===== config.mk =====
export PLATFORM = asap7
export DESIGN_NAME = bar_painter_flat
export DESIGN_NICKNAME = d
export VERILOG_FILES = /design/src/rtl/bar_painter_if.sv /design/src/rtl/bar_painter.sv /design/src/flat_wrapper.sv
export SDC_FILE = /design/constraint.sdc
export NUM_CORES = 1
export LEC_CHECK = 0
export ABC_AREA = 1
export BUFFER_PORTS_ARGS = -buffer_cell BUFx4_ASAP7_75t_R
export CAP_MARGIN = 15
export CELL_PAD_IN_SITES_DETAIL_PLACEMENT = 0
export CELL_PAD_IN_SITES_GLOBAL_PLACEMENT = 1
export CORE_MARGIN = 1
export CORE_UTILIZATION = 25
export CORNER = BC
export CTS_CLUSTER_SIZE = 40
export DETAILED_ROUTE_END_ITERATION = 10
export GPL_TIMING_DRIVEN = 0
export PLACE_DENSITY_LB_ADDON = 0.08
export SETUP_SLACK_MARGIN = 20.0
export SYNTH_ARGS = -nofsm -noshare
export SYNTH_HDL_FRONTEND = slang
export SYNTH_SLANG_ARGS = --single-unit

===== constraint.sdc =====
# times in ps, capacitances in fF
create_clock -name clk -period 730 [get_ports clk]
set_clock_uncertainty 5 [all_clocks]
set_input_delay 182.5 -clock clk [delete_from_list [all_inputs] [get_ports clk]]
set_output_delay 182.5 -clock clk [all_outputs]
set_load 0.5 [all_outputs]

===== src/rtl/bar_painter_if.sv =====
// Pixel-buffer write port driven by bar_painter.
// The master drives one write per clock while px_wr is high.
interface bar_painter_if #(
   parameter int AW = 15,
   parameter int DW = 3
);
   logic [AW-1:0] mem_px_addr;
   logic [DW-1:0] mem_px_data;
   logic          px_wr;

   modport master (
      output mem_px_addr,
      output mem_px_data,
      output px_wr
   );

   modport slave (
      input  mem_px_addr,
      input  mem_px_data,
      input  px_wr
   );
endinterface


===== src/rtl/bar_painter.sv =====
// bar_painter: frame-buffer writer for the 160x120 RGB111 display.
// After reset it paints the background and the player bar, then moves the bar
// left/right on each movement tick from two synchronized buttons, erasing the
// old rectangle and drawing the new one at one pixel per clock.
// Buffer layout is row-major: address = x + y*SCREEN_X.
//
// Optional feature macro: BAR_PAINTER_CLEAR_EN
//   defined     - after reset the whole buffer is cleared, then the bar is drawn
//   not defined - the clear pass and its linear counter are absent; after reset
//                 only the bar is drawn over the preloaded background image
//
// state  | meaning
// CLEAR  | write BG_COLOR to every buffer address, ascending
// ERASE  | write BG_COLOR over the bar rectangle at old_x
// DRAW   | write BAR_COLOR over the bar rectangle at bar_x
// IDLE   | no writes; wait for a tick with a legal move
//
// Outputs are registered and show the pixel selected in the previous cycle's
// state, so the IDLE->ERASE transition also issues ERASE pixel 0 to make the
// first erase write land one cycle after the tick.
module bar_painter #(
   parameter int            SCREEN_X  = 160,
   parameter int            SCREEN_Y  = 120,
   parameter int            AW        = 15,
   parameter int            DW        = 3,
   parameter int            BAR_W     = 16,
   parameter int            BAR_H     = 4,
   parameter int            BAR_Y     = 112,
   parameter int            STEP      = 2,
   parameter int            TICK_DIV  = 416667,
   parameter logic [DW-1:0] BG_COLOR  = 3'b000,
   parameter logic [DW-1:0] BAR_COLOR = 3'b010
) (
   input  logic          clk,
   input  logic          rst,
   input  logic          in1,
   input  logic          in2,
   bar_painter_if.master px_if,
   output logic          busy
);

   localparam int PXW = (BAR_W > 1) ? $clog2(BAR_W) : 1;
   localparam int PYW = (BAR_H > 1) ? $clog2(BAR_H) : 1;
   localparam int TW  = (TICK_DIV > 1) ? $clog2(TICK_DIV) : 1;

   localparam logic [PXW-1:0] PX_LAST   = PXW'(BAR_W - 1);
   localparam logic [PYW-1:0] PY_LAST   = PYW'(BAR_H - 1);
   localparam logic [TW-1:0]  TICK_LAST = TW'(TICK_DIV - 1);
   localparam logic [8:0]     X_MAX9    = 9'(SCREEN_X - BAR_W);
   localparam logic [8:0]     STEP9     = 9'(STEP);
   localparam logic [7:0]     X_RST     = 8'((SCREEN_X - BAR_W) / 2);

`ifdef BAR_PAINTER_CLEAR_EN
   localparam int            LW       = $clog2(SCREEN_X * SCREEN_Y);
   localparam logic [LW-1:0] LIN_LAST = LW'(SCREEN_X * SCREEN_Y - 1);

   typedef enum logic [1:0] {ST_CLEAR, ST_ERASE, ST_DRAW, ST_IDLE} state_t;
   localparam state_t ST_START = ST_CLEAR;
`else
   typedef enum logic [1:0] {ST_ERASE, ST_DRAW, ST_IDLE} state_t;
   localparam state_t ST_START = ST_DRAW;
`endif

   state_t         state_q, state_d;
   logic [7:0]     bar_x_q, bar_x_d;
   logic [7:0]     old_x_q, old_x_d;
   logic [PXW-1:0] px_q, px_d;
   logic [PYW-1:0] py_q, py_d;
`ifdef BAR_PAINTER_CLEAR_EN
   logic [LW-1:0]  lin_q, lin_d;
`endif

   logic [AW-1:0]  addr_q, addr_d;
   logic [DW-1:0]  data_q, data_d;
   logic           wr_q, wr_d;
   logic           busy_q, busy_d;

   logic           in1_m_q, in1_s_q;
   logic           in2_m_q, in2_s_q;

   logic [TW-1:0]  tick_cnt_q, tick_cnt_d;
   logic           tick_p;

   logic [8:0]     right_x9, left_x9;
   logic [7:0]     new_x;

   logic           rect_last;
   logic [PXW-1:0] px_adv;
   logic [PYW-1:0] py_adv;

   function automatic logic [AW-1:0] rect_addr(input logic [7:0]     x,
                                                input logic [PXW-1:0] px,
                                                input logic [PYW-1:0] py);
      return (AW'(BAR_Y) + AW'(py)) * AW'(SCREEN_X) + AW'(x) + AW'(px);
   endfunction

   // Two-flop synchronizers for the asynchronous buttons.
   always_ff @(posedge clk) begin
      if (rst) begin
         in1_m_q <= 1'b0;
         in1_s_q <= 1'b0;
         in2_m_q <= 1'b0;
         in2_s_q <= 1'b0;
      end else begin
         in1_m_q <= in1;
         in1_s_q <= in1_m_q;
         in2_m_q <= in2;
         in2_s_q <= in2_m_q;
      end
   end

   assign tick_p     = (tick_cnt_q == TICK_LAST);
   assign tick_cnt_d = tick_p ? '0 : tick_cnt_q + TW'(1);

   // Free-running movement tick counter.
   always_ff @(posedge clk) begin
      if (rst) begin
         tick_cnt_q <= '0;
      end else begin
         tick_cnt_q <= tick_cnt_d;
      end
   end

   // Candidate bar position from the buttons, clamped to the screen.
   always_comb begin
      right_x9 = {1'b0, bar_x_q} + STEP9;
      if (right_x9 > X_MAX9) begin
         right_x9 = X_MAX9;
      end
      left_x9 = ({1'b0, bar_x_q} >= STEP9) ? ({1'b0, bar_x_q} - STEP9) : 9'd0;
      new_x   = bar_x_q;
      if (in1_s_q && !in2_s_q) begin
         new_x = right_x9[7:0];
      end else if (in2_s_q && !in1_s_q) begin
         new_x = left_x9[7:0];
      end
   end

   // Row-major advance through the bar rectangle.
   always_comb begin
      rect_last = (px_q == PX_LAST) && (py_q == PY_LAST);
      if (px_q == PX_LAST) begin
         px_adv = '0;
         py_adv = (py_q == PY_LAST) ? '0 : py_q + PYW'(1);
      end else begin
         px_adv = px_q + PXW'(1);
         py_adv = py_q;
      end
   end

   // Next state, counters and the pixel write to register.
   always_comb begin
      state_d = state_q;
      bar_x_d = bar_x_q;
      old_x_d = old_x_q;
      px_d    = px_q;
      py_d    = py_q;
`ifdef BAR_PAINTER_CLEAR_EN
      lin_d   = lin_q;
`endif
      wr_d    = 1'b0;
      addr_d  = addr_q;
      data_d  = data_q;

      case (state_q)
`ifdef BAR_PAINTER_CLEAR_EN
         ST_CLEAR: begin
            wr_d   = 1'b1;
            addr_d = AW'(lin_q);
            data_d = BG_COLOR;
            if (lin_q == LIN_LAST) begin
               lin_d   = '0;
               state_d = ST_DRAW;
            end else begin
               lin_d = lin_q + LW'(1);
            end
         end
`endif
         ST_ERASE: begin
            wr_d   = 1'b1;
            addr_d = rect_addr(old_x_q, px_q, py_q);
            data_d = BG_COLOR;
            px_d   = px_adv;
            py_d   = py_adv;
            if (rect_last) begin
               state_d = ST_DRAW;
            end
         end
         ST_DRAW: begin
            wr_d   = 1'b1;
            addr_d = rect_addr(bar_x_q, px_q, py_q);
            data_d = BAR_COLOR;
            px_d   = px_adv;
            py_d   = py_adv;
            if (rect_last) begin
               state_d = ST_IDLE;
            end
         end
         ST_IDLE: begin
            if (tick_p && (new_x != bar_x_q)) begin
               old_x_d = bar_x_q;
               bar_x_d = new_x;
               wr_d    = 1'b1;
               addr_d  = rect_addr(bar_x_q, px_q, py_q);
               data_d  = BG_COLOR;
               px_d    = px_adv;
               py_d    = py_adv;
               state_d = rect_last ? ST_DRAW : ST_ERASE;
            end
         end
         default: begin
            state_d = ST_IDLE;
         end
      endcase

      busy_d = wr_d || (state_d != ST_IDLE);
   end

   // State, position and pixel counter registers.
   always_ff @(posedge clk) begin
      if (rst) begin
         state_q <= ST_START;
         bar_x_q <= X_RST;
         old_x_q <= X_RST;
         px_q    <= '0;
         py_q    <= '0;
`ifdef BAR_PAINTER_CLEAR_EN
         lin_q   <= '0;
`endif
      end else begin
         state_q <= state_d;
         bar_x_q <= bar_x_d;
         old_x_q <= old_x_d;
         px_q    <= px_d;
         py_q    <= py_d;
`ifdef BAR_PAINTER_CLEAR_EN
         lin_q   <= lin_d;
`endif
      end
   end

   // Registered write port and busy flag.
   always_ff @(posedge clk) begin
      if (rst) begin
         addr_q <= '0;
         data_q <= '0;
         wr_q   <= 1'b0;
         busy_q <= 1'b1;
      end else begin
         addr_q <= addr_d;
         data_q <= data_d;
         wr_q   <= wr_d;
         busy_q <= busy_d;
      end
   end

   assign px_if.mem_px_addr = addr_q;
   assign px_if.mem_px_data = data_q;
   assign px_if.px_wr       = wr_q;
   assign busy              = busy_q;

endmodule

===== src/flat_wrapper.sv =====
// flat-port wrapper written by rule: the top's interface ports become plain ports
module bar_painter_flat 
#(
   parameter int            SCREEN_X  = 160,
   parameter int            SCREEN_Y  = 120,
   parameter int            AW        = 15,
   parameter int            DW        = 3,
   parameter int            BAR_W     = 16,
   parameter int            BAR_H     = 4,
   parameter int            BAR_Y     = 112,
   parameter int            STEP      = 2,
   parameter int            TICK_DIV  = 416667,
   parameter logic [DW-1:0] BG_COLOR  = 3'b000,
   parameter logic [DW-1:0] BAR_COLOR = 3'b010
)
  (clk, rst, in1, in2, busy, px_if_mem_px_addr, px_if_mem_px_data, px_if_px_wr);
  bar_painter_if #(.AW(AW), .DW(DW)) px_if_i ();
  input  logic clk;
  input  logic rst;
  input  logic in1;
  input  logic in2;
  output logic busy;
  output wire logic [$bits(px_if_i.mem_px_addr)-1:0] px_if_mem_px_addr;
  output wire logic [$bits(px_if_i.mem_px_data)-1:0] px_if_mem_px_data;
  output wire logic [$bits(px_if_i.px_wr)-1:0] px_if_px_wr;
  assign px_if_mem_px_addr = px_if_i.mem_px_addr;
  assign px_if_mem_px_data = px_if_i.mem_px_data;
  assign px_if_px_wr = px_if_i.px_wr;
  bar_painter #(.SCREEN_X(SCREEN_X), .SCREEN_Y(SCREEN_Y), .AW(AW), .DW(DW), .BAR_W(BAR_W), .BAR_H(BAR_H), .BAR_Y(BAR_Y), .STEP(STEP), .TICK_DIV(TICK_DIV), .BG_COLOR(BG_COLOR), .BAR_COLOR(BAR_COLOR)) u_core (.clk(clk), .rst(rst), .in1(in1), .in2(in2), .px_if(px_if_i), .busy(busy));
endmodule

After elaboration in Yosys (flattened, before gate mapping)
Cells that the tools add are included.

storage, ports and cells
  bits in registers = 67
  input bits = 4
  output and inout port bits = 20
  word-level logic and storage cells = 72

cells by class
  $add $sub $neg = 10
  $mul = 1
  order comparisons = 2
  equal/unequal tests = 8
  muxes and demuxes = 22
  reduce and logical (&&, ||, !) cells = 15

operators with widths
  operator               count
  $pmux 15 s3            1
  $mux 8                 4
  $add 15x4->15          2
  $add 15x8->15          2
  $add 19x1->19 const B  1
  $eq 19x19->1 const B   1
  $mul 15x3->10 const B  1
  $mux 15                1
  $mux 2                 6
  $add 8x2->9 const B    1
  $gt 9x8->1 const B     1
  $pmux 3 s3             1
  $add 7x2->8 const A    1
  $ge 8x2->1 const B     1
  $mux 4                 2
  $ne 8x8->1             1
  $pmux 4 s2             1
  $sub 8x2->8 const B    1
  $pmux 2 s3             1
  $reduce_and 2->1       3
  $add 4x1->4 const B    1
  $eq 2x2->1 const B     2
  $eq 4x4->1 const B     1
  $logic_and 1x1->1      4
  other kinds (14)       17

Logic depth before layout (Yosys ltp)
Gate-level depths: netlist of the first run.

  word-level depth = 10
  mapped depth = 18
  gate-level depth less buffers = 17

Worst setup path after synthesis of the first run
No wires, ideal clock.

  kind = register -> register
  from = register u_core.px_q[0]
  to = register u_core.addr_q[10] (netlist: u_core.px_if.mem_px_addr[10])
  setup time = 13.9 ps
  arrival = 298.9 ps
  data required time = 711.1 ps
  slack = 412.2 ps
  stages on the path, launching flop included = 19
  path buffers = 1
  clock period less this slack = 317.8 ps
  path through = DFFHQNx1 BUFx2 NOR2x1 FAx1 INVx1 AO22x1 OAI22x1 NOR2x1 FAx1 INVx1 FAx1 INVx1 FAx1 AND2x2 AOI21x1 AND2x2 INVx1 OAI21x1 AOI21x1

between the ends
  cells in the longest elaborated chain, start to end = 3
  elaborated cells between the ends (all ways) = 4
  those cells by class = add/sub: 2; mux: 2

ends and longest elaborated chain
  element                   line                RTL
  start: declaration        bar_painter.sv:67   logic [PXW-1:0] px_q, px_d;
  start signal: assignment  bar_painter.sv:234  px_q <= px_d;
  $add 15x4->15             bar_painter.sv:94   return (AW'(BAR_Y) + AW'(py)) * AW'(SCREEN_X) + AW'(x) + AW'(px);
  $mux 15                   bar_painter.sv:200  if (tick_p && (new_x != bar_x_q)) begin
  $pmux 15 s3 (*)           bar_painter.sv:165  case (state_q)
  end signal: assignment    bar_painter.sv:250  addr_q <= addr_d;
  end: declaration          bar_painter.sv:73   logic [AW-1:0] addr_q, addr_d;

Every way passes the cells marked *; elsewhere a longest branch is shown, timed or not. The select of a mux whose other input is x is not followed.
A chain may end at the register's enable or synchronous reset.

Final worst setup path of the first run
  from = register u_core.bar_x_q[5]
  to = register u_core.bar_x_q[2]

between the ends
  cells in the longest elaborated chain, start to end = 7
  elaborated cells between the ends (all ways) = 11
  those cells by class = add/sub: 2; order compare: 2; eq/ne: 1; mux: 4; reduce/logical: 2

ends and longest elaborated chain
  element                                      line                                    RTL
  start: declaration                           bar_painter.sv:65                       logic [7:0] bar_x_q, bar_x_d;
  start signal: assignment                     bar_painter.sv:232                      bar_x_q <= bar_x_d;
  $add 8x2->9 (tied with other cells)          bar_painter.sv:126                      right_x9 = {1'b0, bar_x_q} + STEP9;
  $gt 9x8->1 / $mux 8 (equally long branches)  bar_painter.sv:127, bar_painter.sv:130
  $mux 8 (on tied branches)                    bar_painter.sv:127, bar_painter.sv:134
  $mux 8                                       bar_painter.sv:132                      if (in1_s_q && !in2_s_q) begin
  $ne 8x8->1                                   bar_painter.sv:200
  $logic_and 1x1->1                            bar_painter.sv:200
  $reduce_and 2->1 (no source line)            -

Parallel ways exist; a longest one is shown, timed or not.

==> results of run 1 <==
==> power groups by stage <==
stage               Sequential, W  Clock (W)  Combinational [W]
floorplan                0.000137          0          0.0000228
global placement         0.000137          0          0.0000280
detailed placement       0.000137          0          0.0000280
CTS                      0.000132   0.000136          0.0000280
global route             0.000132   0.000140          0.0000294
finish                   0.000132   0.000133          0.0000275
==> path summary, 6_finish.rpt <==
kind	startpoint	to	slack (ps)	cells past startpoint
hold / removal	u_core.in2_m_q	u_core.in2_s_q	28	1
setup / recovery	u_core.bar_x_q[5]	u_core.bar_x_q[2]	384	15
hold reg to reg	u_core.in2_m_q	u_core.in2_s_q	28	1
setup reg to reg	u_core.bar_x_q[5]	u_core.bar_x_q[2]	384	15
==> cells in the mapped netlist (3+ instances only) <==
master | count | share of area, %
INVx1 | 81 | 5.8
BUFx4f | 3 | 0.57
BUFx3 | 3 | 0.43
XOR2x2 | 19 | 5.0
NAND2x1 | 71 | 10
FAx1 | 10 | 3.3
AND2x2 | 15 | 2.1
OA21x2 | 10 | 1.7
AND3x1 | 24 | 3.4
AOI21x1 | 48 | 9.1
NAND2x2 | 5 | 1.2
OAI21x1 | 36 | 6.8
DFFHQNx1 | 62 | 29
AO21x1 | 15 | 2.1
NOR2x1 | 51 | 7.3
INVx2 | 5 | 0.47
NAND3x1 | 13 | 3.4
BUFx2 | 20 | 2.4
OR4x1 | 4 | 0.66
==> metrics by stage <==
stage	setup slack [ps]	instance area [um2]	power [W]	util, %	hold slack (ps)
3_3_place_gp	377	66.8	0.000165	27.8	28.0
2_1_floorplan	412	61.6	0.000159	-	27.8
6_report	384	69.1	0.000293	28.8	28.1
4_1_cts	378	69.1	0.000296	28.8	28.2
5_1_grt	361	69.1	0.000301	28.8	29.3
3_5_place_dp	379	66.8	0.000165	27.8	28.1
==> flip-flops by register name, indices dropped and copies added, names as in the netlist <==
signal and cells:
u_core.in2_s_q 1, u_core.px_if.mem_px_addr 12, u_core.px_if.px_wr 1, u_core.bar_x_q 8
u_core.in1_m_q 1, u_core.py_q 2, u_core.px_q 4, u_core.busy 1
u_core.in1_s_q 1, u_core.tick_cnt_q 19, u_core.state_q 2, u_core.px_if.mem_px_data 1
u_core.in2_m_q 1, u_core.old_x_q 8
==> routing by layer <==
metal	global-route usage, %	up-vias
M1	-	1651
M2	11.7	2132
M3	10.0	68
M4	1.56	19
M5	1.17	0
M6	0	0
M7	0	-
==> critical path: cells and delay by family, from the launching register on <==
kind	cells	cell delay, ps
DFF	1	48
buffers and inverters	3	64
and+or+nand+nor	8	129
AOI/OAI and AO/OA	4	77
==> final cells by class <==
type / count / share of cell area [%]
flip-flops and latches: 62 / 26.2
inverters: 86 / 5.55
plain buffers: 28 / 3.42
tie cells: 4 / 0.253
well taps: 114 / 4.81
multi-input cells: 339 / 53.8
clock buffers: 14 / 3.08
clock inverters: 2 / 0.274
repair buffers: 18 / 2.66
==> logic make-up (layout without fill, tap and decap cells) <==
kind of cell             after synthesis  after routing  synth area share [%]
AND/OR/NAND/NOR                      190            190                  29.8
AO/OA/AOI/OAI                        116            116                  21.3
buffers and inverters                114            148                  10.1
flip-flops                            62             62                  29.4
XOR/XNOR                              23             23                  6.05
adder cells (fa/ha/maj)               10             10                  3.32
other                                  1              4                0.0712
==> results.py, run 1 <==
metrics = {
    "worst_setup_path": {
        "crit_slowest_cell": "DFFHQNx1",
        "startpoint_type": "register",
        "crit_type": "register to register",
        "crit_top_cell": "AOI21x1",
        "required_ps": 761,
        "endpoint_kind": "register",
        "cp_max_fo": 10,
        "path_cells": "BUFx4f -> NAND3x1 -> NOR2x1 -> AOI21x1 -> NAND2x2 -> INVx2 -> NOR2x1 -> AOI21x1 -> NAND2x1 -> NOR2x1 -> AOI21x1 -> NAND2x2 -> BUFx4f -> NAND2x1 -> AOI21x1",
        "critPathMaxStageDelay_ps": 48,
        "cp.arrival_ps": 377,
    },
    "finish": {
        "multi_input_area_um2": 37.1,
        "fillers": 1155,
        "final_common_cell": "INVx1",
        "final_nets": 562,
        "layout-drive-gt1-share_pct": 21.9,
        "fin_cells": 667,
        "syn2layout_area_growth_pct": 12.4,
        "final_cell_mix": "81 x INVx1, 71 x NAND2x1, 62 x DFFHQNx1",
        "seq_area_um2": 18.1,
        "antenna_cells": 0,
    },
    "power_and_ir_drop": {
        "power_switching_w": 0.0000721,
        "power.density_nw_per_um2": 4240,
        "clkPwrFrac_pct": 45.5,
        "comb_power_share_pct": 9.4,
        "internal_power_w": 0.000221,
        "vdd_drop_max_mv": 0.908,
        "seqPwrFrac_pct": 45.1,
        "power_switching_share_pct": 24.6,
        "leakage_nw": 45.3,
    },
    "placed_design": {
        "place.gp.congestion": 0.521,
        "port_buffers": 18,
        "dp_cells": 651,
        "dp_hpwl_um": 962,
    },
    "synthesis": {
        "ys_warn_count": 1,
        "async_reset_ff_share_pct": 0,
        "ys_ff_latch": 62,
        "yosysSeqAreaShare_pct": 29.4,
        "synth_area_per_cell_um2": 0.119,
        "synth_cell_types": 33,
        "synth_ff_type": "DFFHQNx1",
        "netlist_instances": 516,
        "syn_area_um2": 61.5,
    },
    "clock_network": {
        "cts.root.buffer_cell": "BUFx4",
        "cts_tree": "built",
        "cts_made_buffers": 9,
        "clk_pin_slew_ps": 17,
        "cts_hold_buf": 0,
        "postCtsSetupRepairBufs": 0,
        "ctsResizeCount": 0,
        "clock_path_buffers": 2,
        "clock_latency_ps": 49,
        "htree_levels": 3,
        "cts.sinks": 62,
    },
    "global_routing": {
        "track_usage_pct": 5.03,
        "grt_pass1_vias": 3899,
        "grt_pass1_wl_um": 2010,
        "gr-total-overflow": 0,
        "grt_max_degree": 12,
    },
    "job": {
        "maxCapViolCount": 0,
    },
    "route": {
        "wl_m2_um": 569,
        "wl_m4_um": 34,
        "routed_wl_um": 1230,
        "antenna_left": 0,
        "wl_m3_um": 599,
        "via_per_inst": 5.80,
        "drc": 0,
        "first_iter_violations": 44,
        "vias": 3870,
        "first_pass_iters": 2,
        "top_layer_used": "M5",
        "wl_per_cell_um": 1.84,
    },
    "sta": {
        "rsz0062_at_grt": "false",
        "finalCriticalPeriod_ps": 346,
        "final_hold_viol_count": 0,
        "maxSlewViolCount": 0,
        "slew_headroom_pct": 79.0,
        "fmax_mhz": 2890,
        "setup_violations": 0,
        "fin_setup_tns_ps": 0,
        "period_share_pct": 47.4,
        "tightestPinTransition_ps": 67.0,
    },
    "floorplanning": {
        "core_um2": 240,
        "die_x_um": 17.7,
        "dieHeight_um": 17.7,
        "io_pins": 24,
        "rows": 57,
        "die-area_um2": 313,
        "start_util_pct": 25.6,
    },
    "hold_path": {
        "min_path_type": "register to register",
    },
    "run_status": {
        "run_status": "finished clean",
    },
}
(Power assumes the default switching activity.)
==> inputs of run 2 (changes only) <==
- clock period: 730 -> 320 ps (I/O delays scaled with it)
==> run 2 against run 1 <==
Effect of this change: worst setup slack worse by 380 ps; critical path depth up 2; critical endpoint is now u_core.px_if.mem_px_addr[8]; sequential share of layout area decreased by 1.5 points; core utilization rose by 1.8 points; register-to-register slack lost 380 ps; power is 110% higher; global-route usage barely moved.
==> results.py, run 2 (synthesis gave the netlist of run 1 again) <==
metrics = {
    "run_status": {
        "run_status": "finished clean",
    },
    "route": {
        "routed_wl_um": 1240,
        "first_iter_violations": 58,
        "drc": 0,
        "antenna_left": 0,
        "first_pass_iters": 2,
        "via_per_inst": 5.72,
        "wl_per_cell_um": 1.78,
        "vias": 3999,
    },
    "worst_setup_path": {
        "required_ps": 350,
        "reg2reg_depth": 17,
        "crit_slowest_cell": "DFFHQNx1",
        "critPathMaxStageDelay_ps": 40,
        "crit_top_cell": "FAx1",
        "cp.arrival_ps": 344,
        "cp_max_fo": 3,
        "crit_type": "register to register",
        "startpoint_type": "register",
        "path_cells": "BUFx6f -> NOR2x2 -> FAx1 -> INVx1 -> AO22x2 -> OAI22x1 -> NOR2x1 -> FAx1 -> INVx1 -> FAx1 -> INVx1 -> FAx1 -> AND2x2 -> AOI21x1 -> XOR2x2 -> OAI21x1 -> AOI21x1",
        "endpoint_kind": "register",
    },
    "finish": {
        "syn2layout_area_growth_pct": 19.5,
        "final_cell_mix": "75 x INVx1, 64 x NAND2x1, 61 x DFFHQNx1",
        "largest_register": "u_core.tick_cnt_q",
        "final_nets": 596,
        "largest_reg_flops": 19,
        "antenna_cells": 0,
        "fin_cells": 699,
        "final_common_cell": "INVx1",
        "layout-drive-gt1-share_pct": 29.7,
        "final_core_util_pct": 30.6,
    },
    "global_routing": {
        "grt_pass1_wl_um": 1990,
        "grt_pass1_vias": 3827,
        "track_usage_pct": 5.06,
        "gr-total-overflow": 0,
        "grt_max_degree": 11,
    },
    "placed_design": {
        "dp_cells": 651,
        "dp_hpwl_um": 962,
        "place.gp.congestion": 0.520,
        "port_buffers": 18,
    },
    "power_and_ir_drop": {
        "power_switching_w": 0.000148,
        "comb_power_share_pct": 11.4,
        "power.density_nw_per_um2": 8180,
        "internal_power_w": 0.000453,
        "leakage_nw": 52.5,
        "seqPwrFrac_pct": 50.3,
        "power_switching_share_pct": 24.6,
        "clkPwrFrac_pct": 38.3,
        "vdd_drop_max_mv": 2.65,
    },
    "sta": {
        "slew_headroom_pct": 81.0,
        "tightestPinTransition_ps": 60.7,
        "period_share_pct": 98.1,
        "fmax_mhz": 3180,
        "final_hold_viol_count": 0,
        "finalCriticalPeriod_ps": 314,
        "rsz0062_at_grt": "true",
        "maxSlewViolCount": 0,
        "setup_violations": 0,
    },
    "clock_network": {
        "clock_path_buffers": 2,
        "clock_latency_ps": 48,
        "cts_made_buffers": 9,
        "cts.sinks": 62,
        "cts.root.buffer_cell": "BUFx4",
        "cts_hold_buf": 0,
        "clk_pin_slew_ps": 17,
        "cts_tree": "built",
        "htree_levels": 3,
    },
    "floorplanning": {
        "start_util_pct": 25.6,
        "die_x_um": 17.7,
        "die-area_um2": 313,
        "rows": 57,
        "dieHeight_um": 17.7,
        "io_pins": 24,
        "core_um2": 240,
    },
    "job": {
        "maxCapViolCount": 0,
    },
    "hold_path": {
        "min_path_type": "register to register",
        "hold-path-cell-count": 1,
    },
}
-- run 2: changes by cell type in the layout (fill, tap and decap cells not counted), moves of 2 or more --
cell / previous run / this run
AND2x2: 15 / 13
NOR2x2: 0 / 5
BUFx2: 21 / 17
INVx1: 81 / 75
BUFx3: 3 / 31
NAND2x1: 71 / 64
BUFx12f: 0 / 2
AND2x4: 0 / 2
INVx2: 5 / 9
NAND2x2: 5 / 12
BUFx6f: 2 / 13
NOR2x1: 51 / 46
-- run 2: final cells by class --
class / instances / area, um2
sequential: 62 / 18.1
tap: 114 / 3.32
fill: 1160 / 167
buffer: 28 / 2.90
timing repair buffer: 52 / 5.28
clock buffer: 14 / 1.65
tie: 4 / 0.175
multi-input combinational: 339 / 38.1
inverter: 86 / 3.95
-- run 2: critical path, delay by kind of cell, from the launching register on --
kind / cells / cell delay [ps]
DFF: 1 / 40
adders and majority gates: 4 / 70
xor gates and xnor gates: 1 / 26
and+or+nand+nor: 3 / 41
buffers and inverters: 4 / 57
AOI/OAI and AO/OA: 5 / 59
-- run 2: final timing paths --
path / from / endpoint / slack (ps)
worst max-delay path: u_core.px_q[0] / u_core.px_if.mem_px_addr[8] / 6
worst max register to register: u_core.px_q[0] / u_core.px_if.mem_px_addr[8] / 6
worst min-delay path: u_core.in2_m_q / u_core.in2_s_q / 28
worst min register to register: u_core.in2_m_q / u_core.in2_s_q / 28
-- run 2: metrics by stage --
stage	TNS [ps]	total power, W	worst slack [ps]	hold WS (ps)	cell area (um2)
after floorplan	0	0.000364	9.24	27.8	62.0
after global placement	-203	0.000377	-18.8	28.0	67.1
after detailed placement	-215	0.000377	-19.6	28.3	67.1
after CTS	0	0.000609	4.03	28.4	71.1
after global routing	-35.2	0.000622	-12.1	28.7	73.5
final	0	0.000601	6.00	28.2	73.5
-- run 2: power groups by stage --
stage          clock network [W]  registers (W)   logic, W
2_1_floorplan                  0       0.000312  0.0000527
5_1_grt                 0.000247       0.000302  0.0000730
3_5_place_dp                   0       0.000312  0.0000647
3_3_place_gp                   0       0.000312  0.0000646
4_1_cts                 0.000238       0.000302  0.0000687
6_report                0.000230       0.000302  0.0000686
-- run 2: per-layer routing --
| layer | track usage (%) | routed length [um] |
|---|---|---|
| M2 | 11.7 | 558 |
| M3 | 10.2 | 626 |
| M4 | 1.42 | 36 |
| M5 | 1.23 | 19 |
| M6 | 0 | 0 |
| M7 | 0 | 0 |
-- run 2: repair_timing --
| item | CTS | global route |
|---|---|---|
| setup buffers | 22 | 11 |
| gates cloned | 0 | 1 |
| pin swaps | 11 | 11 |
| endpoints found under the setup margin | 34 | 35 |
| resized for setup | 13 | 28 |
